This design was run with modified .lib files in place of the original ASAP7 PDK's. Gate delays, capacitances and power were changed (see the excerpt below), so these are not the results of the original ASAP7. The PDK's .lef, .gds and wire RC files are unchanged.

===== src/rtl/df_pkg.sv =====
// Return codes and state encodings shared by the dataflow network scheduler.
package df_pkg;
  localparam logic [31:0] RET_IDLE           = 32'd0;
  localparam logic [31:0] RET_WAIT_PREDICATE = 32'd1;
  localparam logic [31:0] RET_WAIT_INPUT     = 32'd2;
  localparam logic [31:0] RET_WAIT_OUTPUT    = 32'd3;
  localparam logic [31:0] RET_WAIT_GUARD     = 32'd4;
  localparam logic [31:0] RET_EXECUTED       = 32'd5;

  typedef logic [2:0] slot_state_t;
  localparam slot_state_t S_OFF     = 3'd0;
  localparam slot_state_t S_LAUNCH  = 3'd1;
  localparam slot_state_t S_BUSY    = 3'd2;
  localparam slot_state_t S_WAIT_IN = 3'd3;
  localparam slot_state_t S_PARK    = 3'd4;

  localparam logic [1:0] T_IDLE  = 2'd0;
  localparam logic [1:0] T_RUN   = 2'd1;
  localparam logic [1:0] T_DRAIN = 2'd2;
  localparam logic [1:0] T_FIN   = 2'd3;

  // network-level commands broadcast to every slot
  typedef struct packed {
    logic launch;
    logic drain;
    logic fin;
  } slot_ctl_t;
endpackage


===== src/rtl/df_actor_slot.sv =====
// One actor slot: launches the actor, decodes its return code, decides relaunch.
module df_actor_slot import df_pkg::*; (
  input  logic        clk,
  input  logic        rst_n,
  input  slot_ctl_t   ctl,
  input  logic        actor_done,
  input  logic [31:0] actor_return,
  input  logic        available_data,
  input  logic        others_executing,
  output slot_state_t state,
  output logic        to_launch,
  output logic        exec_hit
);
  slot_state_t nxt;

  always_comb begin
    nxt = state;
    if (ctl.fin) nxt = S_OFF;
    else begin
      case (state)
        S_OFF:     if (ctl.launch) nxt = S_LAUNCH;
        S_LAUNCH:  nxt = ctl.drain ? S_OFF : S_BUSY;
        S_BUSY: begin
          if (actor_done) begin
            if (ctl.drain)                          nxt = S_OFF;
            else if (actor_return == RET_EXECUTED)   nxt = S_LAUNCH;
            else if (actor_return == RET_WAIT_INPUT) nxt = S_WAIT_IN;
            else                                     nxt = S_PARK;
          end
        end
        S_WAIT_IN: if (ctl.drain) nxt = S_OFF; else if (available_data) nxt = S_LAUNCH;
        S_PARK:    if (ctl.drain) nxt = S_OFF; else if (available_data || others_executing) nxt = S_LAUNCH;
        default:   nxt = S_OFF;
      endcase
    end
  end

  assign to_launch = (nxt == S_LAUNCH);
  // an EXECUTED return is counted even while draining
  assign exec_hit  = (state == S_BUSY) && actor_done && (actor_return == RET_EXECUTED);

  always_ff @(posedge clk or posedge rst_n)
    if (rst_n) state <= S_OFF;
    else       state <= nxt;
endmodule


===== src/rtl/df_network_scheduler.sv =====
// Dataflow partition scheduler: network FSM, quiescence detection, fire counter.
module df_network_scheduler import df_pkg::*; #(
  parameter int NUM_ACTORS     = 4,
  parameter int QUIESCE_CYCLES = 8,
  parameter int CNT_W          = 32
) (
  input  logic                             clk,
  input  logic                             rst_n,
  input  logic                             ap_start,
  input  logic                             ap_stop,
  output logic                             ap_done,
  output logic                             ap_idle,
  output logic [NUM_ACTORS-1:0]            actor_start,
  input  logic [NUM_ACTORS-1:0]            actor_done,
  input  logic [NUM_ACTORS-1:0][31:0]      actor_return,
  input  logic [NUM_ACTORS-1:0]            available_data,
  output logic [NUM_ACTORS-1:0]            others_executing,
  output logic [CNT_W-1:0]                 fire_count
);
  localparam int PC_W = $clog2(NUM_ACTORS + 1);

  logic [1:0]                   state, state_nxt;
  slot_state_t [NUM_ACTORS-1:0] slot_st;
  logic [NUM_ACTORS-1:0]        busy, parked, to_launch, exec_hit;
  logic [7:0]                   q_cnt, q_nxt;
  logic [PC_W-1:0]              n_exec;
  logic [CNT_W:0]               fsum;
  logic                         quiet, drain_done;
  slot_ctl_t                    ctl;

  assign ctl.launch = (state == T_IDLE) && ap_start;
  assign ctl.drain  = (state == T_DRAIN);
  assign ctl.fin    = (state == T_FIN);

  for (genvar i = 0; i < NUM_ACTORS; i++) begin : g_slot
    df_actor_slot u_slot (
      .clk              (clk),
      .rst_n            (rst_n),
      .ctl              (ctl),
      .actor_done       (actor_done[i]),
      .actor_return     (actor_return[i]),
      .available_data   (available_data[i]),
      .others_executing (others_executing[i]),
      .state            (slot_st[i]),
      .to_launch        (to_launch[i]),
      .exec_hit         (exec_hit[i])
    );
    assign busy[i]             = (slot_st[i] == S_BUSY);
    assign parked[i]           = (slot_st[i] == S_WAIT_IN) || (slot_st[i] == S_PARK);
    assign others_executing[i] = |(busy & ~(NUM_ACTORS'(1) << i));
    // launches still pending when a stop lands are dropped, not issued
    assign actor_start[i]      = (slot_st[i] == S_LAUNCH) && (state == T_RUN);
  end

  assign quiet      = (&parked) && !(|to_launch);
  assign drain_done = &(~busy | actor_done);
  assign ap_done    = (state == T_FIN);
  assign ap_idle    = (state == T_IDLE);

  always_comb begin
    if (!quiet)                               q_nxt = '0;
    else if (q_cnt == 8'(QUIESCE_CYCLES))     q_nxt = q_cnt;
    else                                      q_nxt = q_cnt + 8'd1;
  end

  always_comb begin
    state_nxt = state;
    case (state)
      T_IDLE:  if (ap_start) state_nxt = T_RUN;
      T_RUN:   if (ap_stop) state_nxt = T_DRAIN;
               else if (q_nxt == 8'(QUIESCE_CYCLES)) state_nxt = T_FIN;
      T_DRAIN: if (drain_done) state_nxt = T_FIN;
      default: state_nxt = T_IDLE;
    endcase
  end

  always_comb begin
    n_exec = '0;
    for (int i = 0; i < NUM_ACTORS; i++) n_exec = n_exec + PC_W'(exec_hit[i]);
  end
  assign fsum = {1'b0, fire_count} + (CNT_W+1)'(n_exec);

  always_ff @(posedge clk or posedge rst_n) begin
    if (rst_n) begin
      state      <= T_IDLE;
      q_cnt      <= '0;
      fire_count <= '0;
    end else begin
      state <= state_nxt;
      q_cnt <= (state == T_RUN) ? q_nxt : '0;
      if (ctl.launch)    fire_count <= '0;
      else if (fsum[CNT_W]) fire_count <= '1;
      else               fire_count <= fsum[CNT_W-1:0];
    end
  end
endmodule


===== config.mk =====
export PLATFORM = asap7
export DESIGN_NAME = df_network_scheduler
export DESIGN_NICKNAME = d
export VERILOG_FILES = /design/src/rtl/df_pkg.sv /design/src/rtl/df_actor_slot.sv /design/src/rtl/df_network_scheduler.sv
export SDC_FILE = /design/constraint.sdc
export NUM_CORES = 1
export LEC_CHECK = 0
export BC_NLDM_LIB_FILES = /design/modified/asap7sc7p5t_AO_RVT_FF_nldm_211120.lib /design/modified/asap7sc7p5t_INVBUF_RVT_FF_nldm_220122.lib /design/modified/asap7sc7p5t_OA_RVT_FF_nldm_211120.lib /design/modified/asap7sc7p5t_SIMPLE_RVT_FF_nldm_211120.lib /design/modified/asap7sc7p5t_SEQ_RVT_FF_nldm_220123.lib
export BUFFER_PORTS_ARGS = -buffer_cell BUFx2_ASAP7_75t_R
export CAP_MARGIN = 20
export CORE_MARGIN = 2
export CORE_UTILIZATION = 55
export CORNER = BC
export DETAILED_ROUTE_END_ITERATION = 12
export GPL_TIMING_DRIVEN = 0
export PLACE_DENSITY_LB_ADDON = 0.3
export REMOVE_ABC_BUFFERS = 1
export SLEW_MARGIN = 20
export SYNTH_ARGS = -nofsm -noshare
export SYNTH_HDL_FRONTEND = slang
export SYNTH_SLANG_ARGS = --single-unit

===== constraint.sdc =====
# times in ps, capacitances in fF
create_clock -name clk -period 1460 [get_ports clk]
set_input_delay 73 -clock clk [delete_from_list [all_inputs] [get_ports clk]]
set_output_delay 73 -clock clk [all_outputs]
set_load 5 [all_outputs]

===== asap7_excerpts/config.mk =====
# From asap7/config.mk (excerpt)
# A value set with ?= is a default, which the design's own settings replace.
export DONT_USE_CELLS          = *x1p*_ASAP7* *xp*_ASAP7*
export DONT_USE_CELLS          += SDF* ICG*
export PLACE_DENSITY ?= 0.60
export MIN_ROUTING_LAYER       ?= M2
export MIN_CLK_ROUTING_LAYER   ?= M4
export MAX_ROUTING_LAYER       ?= M7

===== asap7_excerpts/tech.lef =====
# From asap7/lef/asap7_tech_1x_201209.lef (excerpt)
LAYER M1
  TYPE ROUTING ;
  DIRECTION VERTICAL ;
  PITCH 0.036 ;
  WIDTH 0.018 ;
END M1
LAYER M2
  TYPE ROUTING ;
  DIRECTION HORIZONTAL ;
  WIDTH 0.018 ;
  PITCH 0.045 0.036 ;
END M2
LAYER M3
  TYPE ROUTING ;
  DIRECTION VERTICAL ;
  PITCH 0.036 ;
  WIDTH 0.018 ;
END M3
LAYER M4
  TYPE ROUTING ;
  DIRECTION HORIZONTAL ;
  PITCH 0.048 ;
  WIDTH 0.024 ;
END M4
LAYER M5
  TYPE ROUTING ;
  DIRECTION VERTICAL ;
  PITCH 0.048 ;
  WIDTH 0.024 ;
END M5
LAYER M6
  TYPE ROUTING ;
  DIRECTION HORIZONTAL ;
  PITCH 0.064 ;
  WIDTH 0.032 ;
END M6
LAYER M7
  TYPE ROUTING ;
  DIRECTION VERTICAL ;
  PITCH 0.064 ;
  WIDTH 0.032 ;
  TYPE ROUTING ;
  DIRECTION VERTICAL ;
END M7
# From asap7/lef/asap7sc7p5t_28_R_1x_220121a.lef (excerpt)
SITE asap7sc7p5t
  CLASS CORE ;
  SIZE 0.054 BY 0.270 ;
END asap7sc7p5t

===== asap7_excerpts/setRC.tcl =====
# From asap7/setRC.tcl (excerpt)
# Resistance in kohm and capacitance in fF, per um of wire. Final timing uses extracted values instead.
set_layer_rc -layer M2 -resistance 4.62311E-02 -capacitance 1.84542E-01
set_layer_rc -layer M3 -resistance 3.63251E-02 -capacitance 1.53955E-01
set_layer_rc -layer M4 -resistance 2.03083E-02 -capacitance 1.89434E-01
set_layer_rc -layer M5 -resistance 1.93005E-02 -capacitance 1.71593E-01
set_layer_rc -layer M6 -resistance 1.18619E-02 -capacitance 1.76146E-01
set_layer_rc -layer M7 -resistance 1.25311E-02 -capacitance 1.47030E-01
set_wire_rc -signal -resistance 3.23151E-02 -capacitance 1.73323E-01
set_wire_rc -clock -resistance 5.13971E-02 -capacitance 1.44549E-01

===== asap7_excerpts/modified/cells.lib =====
/* modified .lib: these are not the original PDK's values */
/* Excerpt of the modified library that the flow read. It holds, for a selection of cell families,
   the type with the most instances after synthesis (run 1). Some cells of the worst setup path
   after layout (run 1) are included. Some of that path's arcs have their delay table, with only the
   index points near the path's slews and loads. Further tables are examples, with their first few
   index points only. Units and nominal conditions, the same in each file, are given once.
   Everything else is left out. */
/* /design/modified/asap7sc7p5t_AO_RVT_FF_nldm_211120.lib (modified) */
library (asap7sc7p5t_AO_RVT_FF_nldm_211120) {
  delay_model : table_lookup;
  capacitive_load_unit (1,ff);
  leakage_power_unit : "1pW";
  time_unit : "1ps";
  voltage_unit : "1V";
  input_threshold_pct_fall : 50;
  input_threshold_pct_rise : 50;
  nom_voltage : 0.77;
  output_threshold_pct_fall : 50;
  output_threshold_pct_rise : 50;
  slew_lower_threshold_pct_fall : 10;
  slew_lower_threshold_pct_rise : 10;
  slew_upper_threshold_pct_fall : 90;
  slew_upper_threshold_pct_rise : 90;
  lu_table_template (delay_template_7x7_x1) {
    variable_1 : input_net_transition;
    variable_2 : total_output_net_capacitance;
  }
  cell (AO21x1_ASAP7_75t_R) {
    area : 0.08748;
    leakage_power () {
      value : 105.799;
    }
    pin (Y) {
      direction : output;
      function : "(A1 * A2) + (B)";
      max_capacitance : 46.08;
      timing () {
        related_pin : "A1";
        timing_sense : positive_unate;
        timing_type : combinational;
        cell_rise (delay_template_7x7_x1) {
          index_1 ("5, 10");
          index_2 ("0.72, 1.44");
          values ( \
            "13.1669, 15.5959", \
            "14.1044, 16.5374" \
          );
        }
      }
    }
    pin (A1) {
      direction : input;
      capacitance : 0.607608;
      rise_capacitance : 0.607608;
      fall_capacitance : 0.599365;
    }
    pin (A2) {
      direction : input;
      capacitance : 0.62149;
      rise_capacitance : 0.62149;
      fall_capacitance : 0.621321;
    }
    pin (B) {
      direction : input;
      capacitance : 0.621774;
      rise_capacitance : 0.614282;
      fall_capacitance : 0.621774;
    }
  }
}
/* /design/modified/asap7sc7p5t_INVBUF_RVT_FF_nldm_220122.lib (modified) */
library (asap7sc7p5t_INVBUF_RVT_FF_nldm_211120) {
  lu_table_template (delay_template_7x7_x1) {
    variable_1 : input_net_transition;
    variable_2 : total_output_net_capacitance;
  }
  power_lut_template (power_template_7x7_x1) {
    variable_1 : input_transition_time;
    variable_2 : total_output_net_capacitance;
  }
  cell (BUFx2_ASAP7_75t_R) {
    area : 0.0729;
    leakage_power () {
      value : 179.176;
    }
    pin (Y) {
      direction : output;
      function : "A";
      max_capacitance : 92.16;
      timing () {
        related_pin : "A";
        timing_sense : positive_unate;
        timing_type : combinational;
        cell_rise (delay_template_7x7_x1) {
          index_1 ("5, 10");
          index_2 ("1.44, 2.88, 5.76");
          values ( \
            "24.6394, 29.0799, 36.954", \
            "27.6, 32.0292, 39.9082" \
          );
        }
      }
    }
    pin (A) {
      direction : input;
      capacitance : 0.82517;
      rise_capacitance : 0.82517;
      fall_capacitance : 0.82469;
    }
  }
  cell (INVx1_ASAP7_75t_R) {
    area : 0.04374;
    leakage_power () {
      value : 42.0749;
    }
    pin (Y) {
      direction : output;
      function : "!A";
      max_capacitance : 46.08;
      timing () {
        related_pin : "A";
        timing_sense : negative_unate;
        timing_type : combinational;
        cell_fall (delay_template_7x7_x1) {
          index_1 ("10, 20, 40, 80, 160");
          index_2 ("1.44, 2.88, 5.76");
          values ( \
            "11.3495, 16.2587, 25.7037", \
            "14.5291, 20.5332, 30.3864", \
            "18.6139, 26.7328, 38.9674", \
            "23.6307, 34.35, 50.9465", \
            "29.465, 43.8479, 65.5565" \
          );
        }
      }
      internal_power () {
        related_pin : "A";
        rise_power (power_template_7x7_x1) {
          index_1 ("5, 10");
          index_2 ("0.72, 1.44, 2.88");
          values ( \
            "0.0843016, 0.0868228, 0.0888916", \
            "0.0811679, 0.0826853, 0.0842211" \
          );
        }
      }
    }
    pin (A) {
      direction : input;
      capacitance : 0.799948;
      rise_capacitance : 0.799903;
      fall_capacitance : 0.799948;
    }
  }
}
/* /design/modified/asap7sc7p5t_OA_RVT_FF_nldm_211120.lib (modified) */
library (asap7sc7p5t_OA_RVT_FF_nldm_211120) {
  lu_table_template (delay_template_7x7_x1) {
    variable_1 : input_net_transition;
    variable_2 : total_output_net_capacitance;
  }
  cell (OA21x2_ASAP7_75t_R) {
    area : 0.10206;
    leakage_power () {
      value : 162.198;
    }
    pin (Y) {
      direction : output;
      function : "(A1 * B) + (A2 * B)";
      max_capacitance : 92.16;
    }
    pin (A1) {
      direction : input;
      capacitance : 0.847149;
      rise_capacitance : 0.835864;
      fall_capacitance : 0.847149;
    }
    pin (A2) {
      direction : input;
      capacitance : 0.888431;
      rise_capacitance : 0.888431;
      fall_capacitance : 0.888337;
    }
    pin (B) {
      direction : input;
      capacitance : 0.87176;
      rise_capacitance : 0.87176;
      fall_capacitance : 0.862075;
    }
  }
  cell (OAI21x1_ASAP7_75t_R) {
    area : 0.11664;
    pin (Y) {
      direction : output;
      function : "(!A1 * !A2) + (!B)";
      max_capacitance : 46.08;
      timing () {
        related_pin : "A2";
        timing_sense : negative_unate;
        timing_type : combinational;
        cell_rise (delay_template_7x7_x1) {
          index_1 ("20, 40");
          index_2 ("0.72, 1.44, 2.88");
          values ( \
            "19.0139, 22.9081, 30.0878", \
            "23.7526, 28.5079, 36.8266" \
          );
        }
      }
    }
    pin (A1) {
      direction : input;
      capacitance : 1.69772;
      rise_capacitance : 1.69772;
      fall_capacitance : 1.67814;
    }
    pin (A2) {
      direction : input;
      capacitance : 1.47812;
      rise_capacitance : 1.47633;
      fall_capacitance : 1.47812;
    }
    pin (B) {
      direction : input;
      capacitance : 1.88908;
      rise_capacitance : 1.88823;
      fall_capacitance : 1.88908;
    }
  }
}
/* /design/modified/asap7sc7p5t_SIMPLE_RVT_FF_nldm_211120.lib (modified) */
library (asap7sc7p5t_SIMPLE_RVT_FF_nldm_250407) {
  lu_table_template (delay_template_7x7) {
    variable_1 : input_net_transition;
    variable_2 : total_output_net_capacitance;
  }
  power_lut_template (power_template_7x7) {
    variable_1 : input_transition_time;
    variable_2 : total_output_net_capacitance;
  }
  cell (AND3x1_ASAP7_75t_R) {
    area : 0.08748;
    cell_leakage_power : 74.1546;
    leakage_power () {
      value : 74.1546;
    }
    pin (Y) {
      direction : output;
      function : "(A * B * C)";
      max_capacitance : 46.08;
    }
    pin (A) {
      direction : input;
      capacitance : 0.849319;
      rise_capacitance : 0.848149;
      fall_capacitance : 0.849319;
    }
    pin (B) {
      direction : input;
      capacitance : 0.796181;
      rise_capacitance : 0.796181;
      fall_capacitance : 0.781659;
    }
    pin (C) {
      direction : input;
      capacitance : 0.839042;
      rise_capacitance : 0.839042;
      fall_capacitance : 0.823521;
    }
  }
  cell (AND3x2_ASAP7_75t_R) {
    area : 0.10206;
    pin (Y) {
      direction : output;
      function : "(A * B * C)";
      max_capacitance : 92.16;
      timing () {
        related_pin : "B";
        timing_sense : positive_unate;
        timing_type : combinational;
        cell_rise (delay_template_7x7) {
          index_1 ("20, 40, 80");
          index_2 ("1.44, 2.88");
          values ( \
            "46.4552, 52.2544", \
            "53.0185, 58.9307", \
            "62.6892, 68.7405" \
          );
        }
      }
    }
    pin (A) {
      direction : input;
      capacitance : 0.850364;
      rise_capacitance : 0.849244;
      fall_capacitance : 0.850364;
    }
    pin (B) {
      direction : input;
      capacitance : 0.796036;
      rise_capacitance : 0.796036;
      fall_capacitance : 0.781755;
    }
    pin (C) {
      direction : input;
      capacitance : 0.839173;
      rise_capacitance : 0.839173;
      fall_capacitance : 0.823779;
    }
  }
  cell (FAx1_ASAP7_75t_R) {
    area : 0.20412;
    cell_leakage_power : 255.957;
    leakage_power () {
      value : 255.957;
    }
    pin (CON) {
      direction : output;
      function : "(!A * !B) + (!A * !CI) + (!B * !CI)";
      max_capacitance : 46.08;
    }
    pin (SN) {
      direction : output;
      function : "(A * B * !CI) + (A * !B * CI) + (!A * B * CI) + (!A * !B * !CI)";
      max_capacitance : 46.08;
      timing () {
        related_pin : "B";
        timing_sense : non_unate;
        timing_type : combinational;
        cell_rise (delay_template_7x7) {
          index_1 ("20, 40, 80");
          index_2 ("0.72, 1.44, 2.88");
          values ( \
            "42.0289, 55.311, 81.1919", \
            "48.8771, 63.2374, 89.8909", \
            "58.0435, 74.3786, 104.337" \
          );
        }
      }
    }
    pin (A) {
      direction : input;
      capacitance : 2.06371;
      rise_capacitance : 2.06371;
      fall_capacitance : 2.06181;
    }
    pin (B) {
      direction : input;
      capacitance : 2.2644;
      rise_capacitance : 2.2611;
      fall_capacitance : 2.2644;
    }
    pin (CI) {
      direction : input;
      capacitance : 1.6678;
      rise_capacitance : 1.66553;
      fall_capacitance : 1.6678;
    }
  }
  cell (NAND2x1_ASAP7_75t_R) {
    area : 0.08748;
    cell_leakage_power : 152.618;
    leakage_power () {
      value : 152.618;
    }
    pin (Y) {
      direction : output;
      function : "(!A) + (!B)";
      max_capacitance : 46.08;
      timing () {
        related_pin : "B";
        timing_sense : negative_unate;
        timing_type : combinational;
        cell_fall (delay_template_7x7) {
          index_1 ("80, 160, 320");
          index_2 ("0.72, 1.44, 2.88");
          values ( \
            "16.1583, 22.6522, 33.2124", \
            "17.3772, 26.1221, 40.0602", \
            "15.5261, 27.227, 45.9116" \
          );
        }
      }
    }
    pin (A) {
      direction : input;
      capacitance : 1.08977;
      rise_capacitance : 1.08977;
      fall_capacitance : 1.05576;
    }
    pin (B) {
      direction : input;
      capacitance : 1.09136;
      rise_capacitance : 1.08973;
      fall_capacitance : 1.09136;
    }
  }
  cell (NOR2x1_ASAP7_75t_R) {
    area : 0.08748;
    cell_leakage_power : 71.5617;
    leakage_power () {
      value : 71.5617;
    }
    pin (Y) {
      direction : output;
      function : "(!A * !B)";
      max_capacitance : 46.08;
      timing () {
        related_pin : "B";
        timing_sense : negative_unate;
        timing_type : combinational;
        cell_rise (delay_template_7x7) {
          index_1 ("40, 80, 160");
          index_2 ("1.44, 2.88");
          values ( \
            "26.8883, 37.268", \
            "34.4062, 48.109", \
            "44.3818, 62.0976" \
          );
        }
      }
    }
    pin (A) {
      direction : input;
      capacitance : 1.1766;
      rise_capacitance : 1.13697;
      fall_capacitance : 1.1766;
    }
    pin (B) {
      direction : input;
      capacitance : 1.19253;
      rise_capacitance : 1.19253;
      fall_capacitance : 1.19041;
    }
  }
  cell (OR3x2_ASAP7_75t_R) {
    area : 0.10206;
    pin (Y) {
      direction : output;
      function : "(A) + (B) + (C)";
      max_capacitance : 92.16;
      timing () {
        related_pin : "C";
        timing_sense : positive_unate;
        timing_type : combinational;
        cell_fall (delay_template_7x7) {
          index_1 ("80, 160, 320");
          index_2 ("1.44, 2.88, 5.76");
          values ( \
            "52.9293, 57.6132, 65.1298", \
            "64.5645, 69.5145, 77.479", \
            "84.1925, 89.5517, 97.9873" \
          );
        }
      }
    }
    pin (A) {
      direction : input;
      capacitance : 0.844397;
      rise_capacitance : 0.844397;
      fall_capacitance : 0.843061;
    }
    pin (B) {
      direction : input;
      capacitance : 0.790943;
      rise_capacitance : 0.775667;
      fall_capacitance : 0.790943;
    }
    pin (C) {
      direction : input;
      capacitance : 0.829996;
      rise_capacitance : 0.813175;
      fall_capacitance : 0.829996;
    }
  }
  cell (OR4x1_ASAP7_75t_R) {
    area : 0.10206;
    cell_leakage_power : 68.973;
    leakage_power () {
      value : 68.973;
    }
    pin (Y) {
      direction : output;
      function : "(A) + (B) + (C) + (D)";
      max_capacitance : 46.08;
      internal_power () {
        related_pin : "D";
        rise_power (power_template_7x7) {
          index_1 ("5, 10");
          index_2 ("0.72, 1.44");
          values ( \
            "0.178004, 0.1838", \
            "0.176462, 0.182354" \
          );
        }
      }
    }
    pin (A) {
      direction : input;
      capacitance : 0.84744;
      rise_capacitance : 0.84744;
      fall_capacitance : 0.84544;
    }
    pin (B) {
      direction : input;
      capacitance : 0.791602;
      rise_capacitance : 0.776766;
      fall_capacitance : 0.791602;
    }
    pin (C) {
      direction : input;
      capacitance : 0.789911;
      rise_capacitance : 0.773569;
      fall_capacitance : 0.789911;
    }
    pin (D) {
      direction : input;
      capacitance : 0.813271;
      rise_capacitance : 0.795504;
      fall_capacitance : 0.813271;
    }
  }
  cell (TIEHIx1_ASAP7_75t_R) {
    area : 0.04374;
    cell_leakage_power : 1.7124;
    leakage_power () {
      value : 1.7124;
    }
    pin (H) {
      direction : output;
      function : "1";
    }
  }
  cell (XNOR2x2_ASAP7_75t_R) {
    area : 0.16038;
    cell_leakage_power : 265.508;
    leakage_power () {
      value : 265.508;
    }
    pin (Y) {
      direction : output;
      function : "(A * B) + (!A * !B)";
      max_capacitance : 92.16;
      timing () {
        related_pin : "A";
        timing_sense : non_unate;
        timing_type : combinational;
        cell_rise (delay_template_7x7) {
          index_1 ("5, 10, 20");
          index_2 ("1.44, 2.88, 5.76");
          values ( \
            "22.3941, 24.8429, 29.2394", \
            "23.642, 26.0966, 30.4886", \
            "25.8259, 28.2774, 32.6808" \
          );
        }
      }
    }
    pin (A) {
      direction : input;
      capacitance : 1.158;
      rise_capacitance : 1.15114;
      fall_capacitance : 1.158;
    }
    pin (B) {
      direction : input;
      capacitance : 1.08534;
      rise_capacitance : 1.08534;
      fall_capacitance : 0.982492;
    }
  }
}
/* /design/modified/asap7sc7p5t_SEQ_RVT_FF_nldm_220123.lib (modified) */
library (asap7sc7p5t_SEQ_RVT_FF_nldm_220123) {
  lu_table_template (delay_template_7x7) {
    variable_1 : input_net_transition;
    variable_2 : total_output_net_capacitance;
  }
  power_lut_template (passive_power_template_7x1) {
    variable_1 : input_transition_time;
  }
  cell (DFFASRHQNx1_ASAP7_75t_R) {
    area : 0.37908;
    leakage_power () {
      value : 223.085;
    }
    pin (QN) {
      direction : output;
      function : "IQN";
      max_capacitance : 46.08;
      timing () {
        related_pin : "CLK";
        timing_sense : non_unate;
        timing_type : rising_edge;
        cell_fall (delay_template_7x7) {
          index_1 ("40, 80, 160");
          index_2 ("2.88, 5.76");
          values ( \
            "108.264, 127.156", \
            "119.067, 137.95", \
            "133.181, 152.05" \
          );
        }
      }
    }
    pin (CLK) {
      direction : input;
      capacitance : 0.603782;
      rise_capacitance : 0.603782;
      fall_capacitance : 0.60355;
      internal_power () {
        when : "(!D * !RESETN * !SETN * !QN)";
        rise_power (passive_power_template_7x1) {
          index_1 ("5, 10");
          values ( \
            "0.244185, 0.240652" \
          );
        }
      }
    }
    pin (D) {
      direction : input;
      capacitance : 0.748115;
      rise_capacitance : 0.748115;
      fall_capacitance : 0.744613;
    }
    pin (RESETN) {
      direction : input;
      capacitance : 0.963491;
      rise_capacitance : 0.963491;
      fall_capacitance : 0.960364;
    }
    pin (SETN) {
      direction : input;
      capacitance : 1.39735;
      rise_capacitance : 1.39453;
      fall_capacitance : 1.39735;
    }
    ff (IQN,IQNN) {
      clear : "!SETN";
      clocked_on : "CLK";
      next_state : "!D";
      preset : "!RESETN";
    }
  }
}

# results with the modified .lib
# Yosys cells after proc, flatten, opt, wreduce, memory -nomap -nowiden
# Cells that the tools add are included.
[word_totals]
inputBits = 140
out_inout_bits = 42
elab_cells = 141
reg_bits = 54
[op_classes]
n_eq_ne = 36
reduce_logical = 36
addsub = 5
n_mux = 55
bitwise_logic = 2
[ops]
columns = ["op", "n"]
rows = [
  ["$eq A32 B2 Y1 const B", 4],
  ["$eq A32 B3 Y1 const B", 4],
  ["$mux W3", 40],
  ["$mux W32", 2],
  ["$pmux W3 S5", 4],
  ["$add A32 B3 Y33", 1],
  ["$eq A3 B1 Y1 const B", 8],
  ["$eq A3 B2 Y1 const B", 8],
  ["$mux W8", 3],
  ["$eq A8 B4 Y1 const B", 2],
  ["$logic_and A1 B1 Y1", 14],
  ["$eq A3 B3 Y1 const B", 4],
  ["$logic_not A3 Y1", 4],
  ["$reduce_or A3 Y1", 4],
  ["$mux W2", 5],
  ["$add A8 B1 Y8 const B", 1],
  ["$logic_or A1 B1 Y1", 8],
  ["$reduce_and A4 Y1", 2],
  ["$pmux W2 S3", 1],
  ["$eq A2 B2 Y1 const B", 2],
  ["$ne A2 B2 Y1 const B", 2],
  ["$not A4 Y4", 1],
  ["$or A4 B4 Y4", 1],
  ["$reduce_or A4 Y1", 1],
  ["other kinds (8)", 8],
]

# Depth between registers and ports, before layout
# Gate-level depths: netlist (run 1).
[logic_depth]
depth_word = 16
mapped_depth = 20
mapped_depth_nobuf = 19

# By module
# From an unflattened synthesis (run 1), not the netlist that was laid out.
[unflattened]
cells_unflattened = 493
hier_area_um2 = 62.621
[modules_own_cells]
columns = ["mod", "area_each_um2", "seq_area_each_um2", "n_inst", "cells_each"]
rows = [
  ["df_network_scheduler", 40.110, 15.921, 1, 297],
  ["df_actor_slot", 5.628, 1.137, 4, 49],
]

# Least setup slack after synthesis (run 1)
# OpenSTA, ideal clock, no wires.
[synth_timing]
path_type = "flip-flop to flip-flop"
startpoint = "register g_slot[2].u_slot.state[1]"
endpoint = "register fire_count[30]"
period_less_slack_ps = 945.9
setup_ps = 30.7
stages_incl_launch_ff = 21
required_ps = 1429.3
path_slack_ps = 514.1
t_arrival_ps = 915.2
path_buffers = 1
cell_sequence = "DFFASRHQNx1 INVx1 AND3x1 NAND2x1 NOR2x1 AND4x1 INVx1 FAx1 INVx1 FAx1 INVx1 FAx1 INVx1 OR5x1 OR5x1 OR3x2 OR5x1 BUFx6f OR3x2 OAI21x1 AND3x2"
[synth_via]
elab_chain_cells = 8
[synth_lines]
columns = ["element", "line", "rtl"]
rows = [
  ["start, declared", "df_actor_slot.sv:10", "output slot_state_t state,"],
  ["start signal, assigned", "df_actor_slot.sv:44", "else state <= nxt;"],
  ["$eq A3 B2 Y1", "df_actor_slot.sv:40", "assign exec_hit = (state == S_BUSY) && actor_done && (actor_return == RET_EXECUTED);"],
  ["$logic_and A1 B1 Y1 (2 in a row)", "df_actor_slot.sv:40", ""],
  ["$add A2 B1 Y3", "df_network_scheduler.sv:79", "for (int i = 0; i < NUM_ACTORS; i++) n_exec = n_exec + PC_W'(exec_hit[i]);"],
  ["$add A3 B1 Y3", "df_network_scheduler.sv:79", ""],
  ["$add A32 B3 Y33", "df_network_scheduler.sv:81", "assign fsum = {1'b0, fire_count} + (CNT_W+1)'(n_exec);"],
  ["$mux W32", "df_network_scheduler.sv:92", "else if (fsum[CNT_W]) fire_count <= '1;"],
  ["$mux W32", "df_network_scheduler.sv:91", "if (ctl.launch) fire_count <= '0;"],
  ["end signal, assigned", "df_network_scheduler.sv:93", "else fire_count <= fsum[CNT_W-1:0];"],
  ["end, declared", "df_network_scheduler.sv:18", "output logic [CNT_W-1:0] fire_count"],
]
# No other way between the ends.
# A chain may end at the register's enable or synchronous reset.

# Worst setup path in the final report (run 1)
# Same ends and word-level chain as after synthesis.

# The excerpt's cells in the synthesized netlist (run 1)
[synth_cell_usage]
columns = ["cell_type", "n", "total_area_um2"]
rows = [
  ["INVx1", 75, 3.280],
  ["DFFASRHQNx1", 54, 20.470],
  ["OR4x1", 33, 3.368],
  ["OA21x2", 26, 2.654],
  ["AND3x1", 24, 2.100],
  ["NAND2x1", 22, 1.925],
  ["AO21x1", 21, 1.837],
  ["XNOR2x2", 19, 3.047],
  ["OAI21x1", 13, 1.516],
  ["NOR2x1", 13, 1.137],
  ["BUFx2", 12, 0.875],
  ["OR3x2", 4, 0.408],
  ["FAx1", 3, 0.612],
  ["AND3x2", 1, 0.102],
  ["TIEHIx1", 1, 0.044],
  ["types not in the excerpt (23)", 129, 14.405],
  ["all cells", 450, 57.781],
]

# Cell delays on the worst setup path of the routed design (run 1)
# Extracted parasitics: loads include the wires, and delays are computed at the effective capacitance, not at the whole load.
[layout_path_start]
path_type = "flip-flop to flip-flop"
launch_clk_at_ps = 96.1
[layout_arcs]
columns = ["cell_type", "arc", "edge_in_out", "input_wire_delay_ps", "in_slew_ps", "load_fF", "arc_delay_ps"]
rows = [
  ["DFFASRHQNx1", "CLK->QN", "rise->fall", 0.0, 77.0, 3.51, 122.2],
  ["INVx1", "A->Y", "fall->rise", 0.4, 60.2, 4.49, 44.4],
  ["AND3x1", "B->Y", "rise->rise", 0.4, 59.4, 6.26, 80.9],
  ["NAND2x1", "B->Y", "rise->fall", 0.7, 85.4, 2.06, 27.5],
  ["NOR2x1", "B->Y", "fall->rise", 0.2, 40.6, 1.81, 29.6],
  ["AND4x1", "D->Y", "rise->rise", 0.2, 38.7, 1.75, 56.4],
  ["INVx1", "A->Y", "rise->fall", 0.3, 33.7, 2.47, 22.5],
  ["FAx1", "B->SN", "fall->rise", 0.2, 28.9, 0.87, 47.8],
  ["INVx1", "A->Y", "rise->fall", 0.1, 50.8, 2.47, 26.2],
  ["FAx1", "B->CON", "fall->rise", 0.3, 34.0, 1.06, 36.9],
  ["INVx1", "A->Y", "rise->fall", 0.1, 47.1, 1.86, 21.9],
  ["FAx1", "CI->CON", "fall->rise", 0.2, 28.5, 2.90, 47.7],
  ["INVx1", "A->Y", "rise->fall", 0.2, 77.6, 3.67, 38.2],
  ["OR5x1", "B->Y", "fall->fall", 0.4, 51.3, 1.86, 63.0],
  ["OR5x1", "D->Y", "fall->fall", 0.2, 28.2, 3.28, 67.5],
  ["OR3x2", "B->Y", "fall->fall", 0.5, 40.3, 4.72, 57.1],
  ["OR5x1", "E->Y", "fall->fall", 0.5, 31.6, 8.30, 88.7],
  ["OR3x2", "C->Y", "fall->fall", 1.3, 80.7, 3.46, 59.1],
  ["OAI21x1", "A2->Y", "fall->rise", 0.4, 26.2, 0.87, 21.3],
  ["AND3x2", "B->Y", "rise->rise", 0.1, 44.7, 0.87, 51.8],
]
[layout_path_end]
t_arrival_ps = 1113.3
required_ps = 1534.0
path_slack_ps = 420.7

# results with the modified .lib
==> results of run 1 <==
==> kinds of logic after synthesis <==
family,synth area share [%]
and+or+nand+nor,32.10
other,0.07570
DFF,35.43
buffers and inverters,7.444
AOI/OAI and AO/OA,18.34
adders and majority gates,1.060
xor gates and xnor gates,5.551
==> power by group through the flow <==
stage          Sequential, W  Clock [W]  Combinational, W
2_1_floorplan      0.0000397          0         0.0000518
3_3_place_gp       0.0000409          0         0.0000719
3_5_place_dp       0.0000411          0         0.0000750
4_1_cts            0.0000410  0.0000319         0.0000763
5_1_grt            0.0000417  0.0000333         0.0000795
6_report           0.0000412  0.0000318         0.0000765
==> registers in the layout (all words and copies together), names as in the netlist <==
| name | count |
|---|---|
| state | 2 |
| q_cnt | 8 |
| g_slot.u_slot.state | 12 |
| fire_count | 32 |
==> worst min path at each step <==
stage / depth (start not counted) / start / slack (ps) / to
after floorplan: 2 / ap_stop / 74 / state[0]$_DFFE_PP0P_
after global placement: 1 / fire_count[31]$_DFF_PP0_ / 78 / fire_count[31]$_DFF_PP0_
after detailed placement: 1 / fire_count[31]$_DFF_PP0_ / 80 / fire_count[31]$_DFF_PP0_
after CTS: 4 / actor_done[3] / 2 / g_slot[3].u_slot.state[1]$_DFF_PP0_
after global routing: 4 / actor_done[3] / 0.08 / g_slot[3].u_slot.state[1]$_DFF_PP0_
final: 4 / actor_done[3] / 3 / g_slot[3].u_slot.state[1]$_DFF_PP0_
==> worst reg2reg max path, delay by kind of cell, from the launching register on <==
kind | cells | stage delay (ps)
simple gates | 10 | 586
buf+inv | 5 | 154
fa+ha+maj | 3 | 133
flops | 1 | 122
compound gates | 1 | 22
==> cell type report <==
| type | instances | area, um^2 | share of cell area, % |
|---|---|---|---|
| multi-input combinational | 307 | 33.08 | 43.19 |
| sequential | 54 | 20.47 | 26.73 |
| timing repair buffer | 191 | 14.43 | 18.85 |
| inverter | 75 | 3.310 | 4.321 |
| tie | 54 | 2.362 | 3.084 |
| tap | 74 | 2.158 | 2.817 |
| clock buffer | 7 | 0.6853 | 0.8947 |
| clock inverter | 1 | 0.08748 | 0.1142 |
==> routing by layer <==
metal	share of wire (%)	GRT usage, %	up-vias
M7	0	0	-
M6	0	0	0
M5	7.9	3.076	0
M4	17	6.285	98
M3	47	18.77	465
M2	28	16.68	2711
M1	-	-	2004
==> layout by cell type (no fill, tap or decap), drive strengths merged, types with 19 or more instances in the layout <==
| cell | synthesis | routed |
|---|---|---|
| DFFASRHQN | 54 | 54 |
| XNOR2 | 19 | 19 |
| BUF | 13 | 198 |
| OA21 | 26 | 26 |
| NAND2 | 22 | 22 |
| TIEHI | 1 | 54 |
| AO21 | 21 | 21 |
| OR2 | 23 | 23 |
| OR4 | 35 | 35 |
| AND3 | 25 | 25 |
| INV | 75 | 76 |
| OR3 | 25 | 25 |
==> through the flow <==
stage	instances	power [W]
after floorplan	490	0.00009149
after global placement	745	0.0001127
after detailed placement	748	0.0001161
after CTS	763	0.0001491
after global routing	763	0.0001545
final	763	0.0001496
==> impl_metrics.csv, run 1 <==
group,metric,value,unit
status,outcome,"complete, no violations",
placement,placed_area,75.31,um^2
timing,hold_viol_final,0,
placement,dp_hpwl,1376,um
pwr,power.switching,0.00008267,W
pwr,irDropWorstVdd,0.8880,mV
critical_path,crit_path_end_kind,"flop",
routing,dr.pass1.iters,4,
clock_network,clock-sinks,54,
pwr,p_per_area,1953,mW/mm^2
pwr,pwr-share-comb,51.2,%
yosys,synth_top_area_cell,"DFFASRHQNx1",
critical_path,cp_num_buf_inv,5,
placement,pre_cts_ws,444.0,ps
yosys,synth_top_area_share,35.43,%
cells_and_area,drive_gt1_share,44.27,%
yosys,ys_types,38,
pwr,power.leakage,62.36,nW
timing,setup-tns-final,0,ps
critical_path,crit_start,"g_slot[2].u_slot.state[1]$_DFF_PP0_",
clock_network,postCtsHoldBufs,7,
yosys,synth_seq_area_share,35.43,%
yosys,synth_seq_cells,54,
routing,wl_m4,268,um
timing,period_share,71.18,%
routing,drc,0,
clock_network,numCtsBuffers,5,
routing,wl_m2,455,um
cells_and_area,area_delta_synth_final,32.55,%
routing,drt_iter0_drc,105,
grt,grt_overflow,0,
cells_and_area,fill_cells,526,
critical_path,r2r_start,"g_slot[2].u_slot.state[1]$_DFF_PP0_",
die,placementRows,37,
yosys,async_flop_share,100.0,%
clock_network,clk_latency,98,ps
yosys,synth_area_leaders,"DFFASRHQNx1 35%, OR4x1 5.8%, INVx1 5.7%",
placement,port_buffers,181,
critical_path,start_kind,"flop",
timing,worstMarginPinSlew,228.1,ps
routing,drt_wl_total,1613,um
timing,slew_violations,0,
yosys,yosys-top-cells-count,"75 x INVx1, 54 x DFFASRHQNx1, 33 x OR4x1",
clock_network,clkTransAtPathRegs,80,ps
die,initial_core_util,56.97,%
die,io_pins,182,
grt,grt_pass1_wl,2424,um
critical_path,cp_max_fo,7,
clock_network,postCtsSetupRepairBufs,0,
yosys,postSynthAreaPerCell,0.1284,um^2
critical_path,crit_cells,19,
critical_path,cp_cell_sequence,"INVx1, AND3x1, NAND2x1, NOR2x1, AND4x1, INVx1, FAx1, INVx1, FAx1, INVx1, FAx1, INVx1, OR5x1, OR5x1, OR3x2, OR5x1, OR3x2, OAI21x1, AND3x2",
critical_path,worstSetupPathType,"flop to flop",
cells_and_area,nets,831,
routing,postRouteAntennaNets,0,
clock_network,htreeDepth,2,
critical_path,max_stage_delay,122,ps
job,cap_violations,0,
timing,fin_ws,420.7,ps
routing,wire_per_inst,2.114,um
critical_path,r2r_cells,19,
routing,m3_length,762,um
yosys,synth_most_common_cell,"INVx1",
yosys,synthCells,450,
critical_path,crit_end,"fire_count[30]$_DFF_PP0_",
routing,vias,5278,
critical_path,cp_top_family,"simple AND/OR/NAND/NOR gates",
pwr,p_int,0.00006683,W
clock_network,cts_resized,0,
timing,period_needed,1039,ps
critical_path,r2r_end,"fire_count[30]$_DFF_PP0_",
die,die-area,203.0,um^2
critical_path,crit_arrival,1113,ps
clock_network,cts_buffer_depth,2,
timing,fmax,962.2,MHz
yosys,syn-cell-area,57.78,um^2
die,die_h,14.25,um
timing,rsz0062_at_grt,"no",
cells_and_area,final_core_utilization,75.52,%
pwr,clkPwrFrac,21.3,%
grt,grt_start_max_net_pins,30,
critical_path,crit_path_frequent_cell,"INVx1",
placement,gpl.final_weighted_congestion,0.6042,
timing,relSlewSlack,28.71,%
yosys,ys.flop_type,"DFFASRHQNx1",
die,coreArea,101.4,um^2
hold_path,hold_class,"primary input to flop",
routing,vias_per_cell,6.917,
timing,skew,10.61,ps
timing,setup_viol,0,
die,die_w,14.25,um
pwr,pwr-share-seq,27.5,%
clock_network,cts_root_buf,"BUFx2",
pwr,switching_share,55.27,%
critical_path,r2r_slack,421,ps
cells_and_area,n_antenna_cell,0,
yosys,yosys_warnings,1,
critical_path,cp_slowest_cell,"DFFASRHQNx1",
cells_and_area,final_area,76.59,um^2
grt,track_usage,9.134,%
critical_path,required,1534,ps
timing,holdWs,3.477,ps
clock_network,cts_tree,"built",
grt,grt_pass1_vias,4966,
No activity file was read; power rests on OpenSTA's default activity.
==> inputs of run 2 (changes only) <==
--- a/config.mk
+++ b/config.mk
@@ -9,7 +9,7 @@
 export BUFFER_PORTS_ARGS = -buffer_cell BUFx2_ASAP7_75t_R
 export CAP_MARGIN = 20
 export CORE_MARGIN = 2
-export CORE_UTILIZATION = 55
+export CORE_UTILIZATION = 46
 export CORNER = BC
 export DETAILED_ROUTE_END_ITERATION = 12
 export GPL_TIMING_DRIVEN = 0
==> constraint.sdc (replaced) <==
# times in ps, capacitances in fF
create_clock -name clk -period 910 [get_ports clk]
set_input_delay 45.5 -clock clk [delete_from_list [all_inputs] [get_ports clk]]
set_output_delay 45.5 -clock clk [all_outputs]
set_load 5 [all_outputs]
# results with the modified .lib
==> run 2 against run 1 <==
The run now ends with setup timing unresolved. Die area increased by 14%. Sequential cell count unchanged. First-iteration DRC count decreased by 14%. Power increased by 70%. Critical endpoint unchanged.
==> impl_metrics.csv, run 2 (synthesis results as in run 1) <==
group,metric,value,unit
status,outcome,"finished with violations",
status,violations,"setup timing",
grt,grt_pass1_vias,5214,
timing,period_needed,917.7,ps
cells_and_area,regMostFlops,"fire_count",
cells_and_area,n_antenna_cell,0,
clock_network,clk_latency,96,ps
clock_network,numCtsBuffers,5,
timing,fin_ws,-7.673,ps
timing,relSlewSlack,32.29,%
critical_path,start_kind,"flop",
placement,dp_hpwl,1387,um
timing,fmax,1090,MHz
grt,track_usage,8.529,%
placement,gpl.final_weighted_congestion,0.5994,
die,placementRows,40,
clock_network,cts_tree,"built",
cells_and_area,reg_top3,"fire_count x32, g_slot.u_slot.state x12, q_cnt x8",
timing,setup-tns-final,-12.21,ps
critical_path,worstSetupPathType,"flop to flop",
grt,grt_pass1_wl,2584,um
cells_and_area,drive_gt1_share,46.69,%
timing,slew_violations,0,
die,coreArea,120.1,um^2
routing,dr.pass1.iters,4,
routing,vias_per_cell,6.808,
die,die-area,231.3,um^2
die,io_pins,182,
routing,drt_iter0_drc,90,
timing,period_share,100.8,%
routing,wire_per_inst,2.138,um
pwr,p_per_area,3213,mW/mm^2
job,cap_violations,0,
critical_path,r2r_cells,18,
clock_network,clkTransAtPathRegs,48,ps
cells_and_area,area_delta_synth_final,36.99,%
die,initial_core_util,48.10,%
clock_network,cts_buffer_depth,2,
clock_network,cts_root_buf,"BUFx4",
pwr,irDropWorstVdd,1.396,mV
routing,postRouteAntennaNets,0,
die,die_w,15.21,um
cells_and_area,largest_reg_flops,32,
grt,grt_start_max_net_pins,29,
critical_path,r2r_start,"g_slot[2].u_slot.state[2]$_DFF_PP0_",
timing,skew,6.997,ps
critical_path,crit_path_end_kind,"flop",
clock_network,htreeDepth,2,
grt,grt_overflow,0,
cells_and_area,final_cell_mix,"198 x BUFx2, 73 x INVx1, 54 x DFFASRHQNx1, 54 x TIEHIx1, 33 x OR4x1",
critical_path,cp_max_fo,6,
critical_path,required,981,ps
clock_network,clock-sinks,54,
die,die_h,15.21,um
cells_and_area,nets,853,
cells_and_area,fill_cells,683,
timing,worstMarginPinSlew,216.7,ps
timing,hold_viol_final,0,
cells_and_area,layout.cells.most_common,"BUFx2",
routing,vias,5385,
cells_and_area,final_core_utilization,65.89,%
timing,rsz0062_at_grt,"yes",
pwr,power.leakage,67.08,nW
hold_path,hold_class,"primary input to asynchronous set/reset pin",
critical_path,crit_start,"g_slot[2].u_slot.state[2]$_DFF_PP0_",
critical_path,r2r_slack,-8,ps
routing,drt_wl_total,1691,um
critical_path,crit_arrival,988,ps
timing,setup_viol,2,
placement,port_buffers,181,
placement,pre_cts_ws,-94.72,ps
routing,drc,0,
## run 2: timing repair
| action | 4_1_cts | 5_1_grt |
|---|---|---|
| hold buffers | 17 | 0 |
| gates resized for setup | 7 | 4 |
| setup buffers | 5 | 5 |
| pin swaps | 12 | 20 |
| setup endpoints to repair | 32 | 26 |
| hold endpoints to repair | 35 | 0 |
| gates cloned | 1 | 2 |
## run 2: power breakdown
part / internal (W) / switching [W]
combinational: 0.0000459 / 0.0000827
clock: 0.0000260 / 0.0000348
sequential: 0.0000468 / 0.0000180
total: 0.000119 / 0.000135
## run 2: routing by layer
layer	wire length (um)	vias to the layer above	GRT usage, %
M2	505	2784	15.54
M1	-	2051	-
M5	139	0	3.793
M6	0	0	0
M7	0	-	0
M3	791	443	17.21
M4	253	107	5.464
## run 2: final timing paths
kind / endpoint
max in group asynchronous: q_cnt[3]$_DFF_PP0_
worst max register to register: fire_count[30]$_DFF_PP0_
worst max-delay path: fire_count[30]$_DFF_PP0_
worst min-delay path: fire_count[10]$_DFF_PP0_
worst min register to register: fire_count[31]$_DFF_PP0_
min in group clk: g_slot[1].u_slot.state[0]$_DFF_PP0_
## run 2: layout make-up
cell class	count	area [um^2]	area share, %
multi-input cells	310	33.85	42.77
flip-flops and latches	54	20.47	25.86
repair buffers	210	15.78	19.93
inverters	75	3.339	4.218
tie cells	54	2.362	2.984
well taps	80	2.333	2.947
clock buffers	7	0.9769	1.234
clock inverters	1	0.04374	0.05526
## run 2: per-stage QoR
stage                     total power, W  hold WS (ps)  std cells  instance area [um^2]
after detailed placement       0.0001859         65.00        753                 75.22
after floorplan                0.0001468         46.91        490                 59.08
final                          0.0002543        0.5828        791                 79.15
after global routing           0.0002641       0.05643        791                 79.15
after global placement         0.0001818         75.80        751                 74.61
after CTS                      0.0002532        0.9563        784                 78.32
## run 2: critical path, cell delays in order, from the launching register on
cell,delay [ps]
DFFASRHQNx1,130
AND3x4,84
NAND2x2,22
NOR2x2,19
AND4x1,36
INVx2,16
FAx1,49
INVx1,23
FAx1,32
INVx1,25
FAx1,45
INVx1,32
OR5x1,61
OR5x1,62
OR3x2,52
OR5x2,79
OR3x2,52
OAI21x1,22
AND3x2,48
==> inputs of run 3 (changes only) <==
--- a/config.mk
+++ b/config.mk
@@ -9,7 +9,7 @@
 export BUFFER_PORTS_ARGS = -buffer_cell BUFx2_ASAP7_75t_R
 export CAP_MARGIN = 20
 export CORE_MARGIN = 2
-export CORE_UTILIZATION = 46
+export CORE_UTILIZATION = 47
 export CORNER = BC
 export DETAILED_ROUTE_END_ITERATION = 12
 export GPL_TIMING_DRIVEN = 0
@@ -18,4 +18,6 @@
 export SLEW_MARGIN = 20
 export SYNTH_ARGS = -nofsm -noshare
 export SYNTH_HDL_FRONTEND = slang
+export SYNTH_HIERARCHICAL = 1
+export SYNTH_MINIMUM_KEEP_SIZE = 0
 export SYNTH_SLANG_ARGS = --single-unit
# results with the modified .lib
==> run 3 against run 2 <==
The flow now finishes without violations. Non-clock buffer count down 11. Maximum frequency up 6.5%. Via count up 5.9%. Sequential cell count unchanged. Register-to-register slack better by 56 ps. Clock skew up 1.2 ps. Power up 18%. Largest cell class unchanged.
==> impl_metrics.csv, run 3 <==
group,metric,value,unit
status,outcome,"complete, no violations",
pwr,p_int,0.0001251,W
timing,holdWs,2.440,ps
pwr,pwr-share-comb,58.4,%
cells_and_area,area_delta_synth_final,31.36,%
routing,dr.pass1.iters,5,
timing,hold_viol_final,0,
timing,relSlewSlack,35.99,%
yosys,synth_top_area_cell,"DFFASRHQNx1",
timing,setup_viol,0,
routing,vias_per_cell,6.907,
yosys,synth_seq_area_share,32.69,%
pwr,p_per_area,3636,mW/mm^2
critical_path,cp_slowest_cell,"DFFASRHQNx1",
yosys,syn-cell-area,62.62,um^2
cells_and_area,regMostFlops,"fire_count",
grt,track_usage,8.449,%
timing,slew_violations,0,
hold_path,hold_class,"primary input to asynchronous set/reset pin",
critical_path,r2r_slack,48,ps
critical_path,start_kind,"flop",
cells_and_area,n_antenna_cell,0,
die,die-area,241.6,um^2
cells_and_area,fill_cells,707,
timing,setup-tns-final,0,ps
grt,grt_pass1_wl,2730,um
critical_path,cp_top_family,"simple AND/OR/NAND/NOR gates",
critical_path,crit_arrival,935,ps
timing,rsz0062_at_grt,"no",
pwr,clkPwrFrac,18.1,%
yosys,postSynthAreaPerCell,0.1270,um^2
cells_and_area,nets,884,
timing,fin_ws,47.98,ps
yosys,synth_top_area_share,32.69,%
clock_network,cts_root_buf,"BUFx4",
routing,wire_per_inst,2.105,um
clock_network,cts_buffer_depth,2,
pwr,power.switching,0.0001739,W
clock_network,htreeDepth,2,
grt,grt_start_max_net_pins,29,
die,placementRows,42,
die,die_h,15.54,um
yosys,ys_types,39,
critical_path,max_stage_delay,147,ps
yosys,yosys_warnings,36,
die,io_pins,182,
routing,drc,0,
critical_path,cp_num_buf_inv,3,
yosys,synth_area_leaders,"DFFASRHQNx1 33%, OR3x1 6.1%, XNOR2x2 6.1%",
clock_network,clkTransAtPathRegs,48,ps
cells_and_area,reg_top3,"fire_count x32, g_slot.u_slot/state x12, q_cnt x8",
cells_and_area,drive_gt1_share,44.20,%
pwr,pwr-share-seq,23.5,%
die,coreArea,129.8,um^2
job,cap_violations,0,
timing,fmax,1160,MHz
die,initial_core_util,48.24,%
yosys,async_flop_share,100.0,%
clock_network,clk_latency,99,ps
timing,period_needed,862.0,ps
grt,grt_overflow,0,
routing,drt_wl_total,1739,um
clock_network,numCtsBuffers,5,
clock_network,postCtsSetupRepairBufs,0,
critical_path,cp_cell_sequence,"INVx5, OR5x1, OR4x2, INVx1, AND4x1, INVx1, FAx1, FAx1, MAJx2, OR4x1, NOR2x1, AND3x4, OA21x2",
placement,port_buffers,181,
yosys,yosys-top-cells-count,"75 x INVx1, 54 x DFFASRHQNx1, 44 x OR3x1",
yosys,synth_seq_cells,54,
placement,gpl.final_weighted_congestion,0.5918,
critical_path,required,983,ps
placement,dp_hpwl,1451,um
yosys,synth_most_common_cell,"INVx1",
routing,postRouteAntennaNets,0,
cells_and_area,layout.cells.most_common,"BUFx2",
yosys,ys.flop_type,"DFFASRHQNx1",
routing,drt_iter0_drc,121,
clock_network,clock-sinks,54,
clock_network,cts_tree,"built",
timing,skew,8.216,ps
critical_path,cp_max_fo,28,
die,die_w,15.54,um
critical_path,crit_path_end_kind,"flop",
timing,worstMarginPinSlew,204.8,ps
timing,period_share,94.73,%
critical_path,worstSetupPathType,"flop to flop",
yosys,synthCells,493,
pwr,power.leakage,70.16,nW
placement,pre_cts_ws,20.51,ps
pwr,irDropWorstVdd,1.515,mV
pwr,switching_share,58.16,%
cells_and_area,largest_reg_flops,32,
cells_and_area,final_cell_mix,"197 x BUFx2, 74 x INVx1, 54 x DFFASRHQNx1, 54 x TIEHIx1, 44 x OR3x1",
routing,vias,5705,
grt,grt_pass1_vias,5458,
## run 3: timing repair
action | in CTS | in global routing
gates resized for setup | 0 | 1
hold buffers | 16 | 0
hold endpoints to repair | 40 | 0
endpoints found under the setup margin | 0 | 28
## run 3: cell type report
| class | count | area, um^2 | share of cell area, % |
|---|---|---|---|
| repair buffers | 199 | 14.77 | 17.95 |
| multi-input cells | 348 | 37.43 | 45.50 |
| clock buffers | 6 | 0.6853 | 0.8330 |
| flip-flops and latches | 54 | 20.47 | 24.88 |
| clock inverters | 2 | 0.3937 | 0.4786 |
| inverters | 79 | 3.703 | 4.502 |
| well taps | 84 | 2.449 | 2.978 |
| tie cells | 54 | 2.362 | 2.871 |
## run 3: final timing paths
check	start	end	cells past startpoint
setup / recovery	g_slot[0].u_slot/state[0]$_DFF_PP0_	fire_count[6]$_DFF_PP0_	13
hold / removal	rst_n	g_slot[1].u_slot/state[0]$_DFF_PP0_	4
setup reg to reg	g_slot[0].u_slot/state[0]$_DFF_PP0_	fire_count[6]$_DFF_PP0_	13
hold reg to reg	fire_count[31]$_DFF_PP0_	fire_count[31]$_DFF_PP0_	1
max in group asynchronous	rst_n	fire_count[23]$_DFF_PP0_	5
min in group clk	available_data[1]	g_slot[1].u_slot/state[0]$_DFF_PP0_	5
## run 3: metal layers
metal	wire, um	global-route usage [%]	vias to the layer above
M7	0	0	-
M6	0	0	0
M5	109	3.248	0
M4	251	4.757	87
M3	757	15.71	447
M2	620	17.88	2979
M1	-	-	2192
## run 3: power groups by stage
stage               Sequential [W]  Clock [W]  Combinational [W]
floorplan                0.0000690          0           0.000130
global placement         0.0000710          0           0.000168
detailed placement       0.0000714          0           0.000173
CTS                      0.0000702  0.0000551           0.000174
global route             0.0000713  0.0000581           0.000182
finish                   0.0000704  0.0000541           0.000175
## run 3: per-stage QoR
stage	util [%]	cell area, um^2	cells	total power [W]
floorplan	-	63.79	535	0.0001989
global placement	61.19	79.43	800	0.0002389
detailed placement	61.56	79.91	802	0.0002439
CTS	63.29	82.16	826	0.0002992
global route	63.36	82.26	826	0.0003114
finish	63.36	82.26	826	0.0002991
## run 3: kinds of logic (layout without fill, tap and decap cells)
logic type,Yosys count,after routing,share of synthesized area (%)
buffers and inverters,86,286,7.451
and+or+nand+nor,231,231,36.81
adders and majority gates,4,4,1.187
other,5,54,0.3492
xor gates and xnor gates,25,25,6.403
DFF,54,54,32.69
AOI/OAI and AO/OA,88,88,15.11
## run 3: worst min-delay path, delay by kind of cell
kind                   cells  cell delay, ps
buffers and inverters      4             115
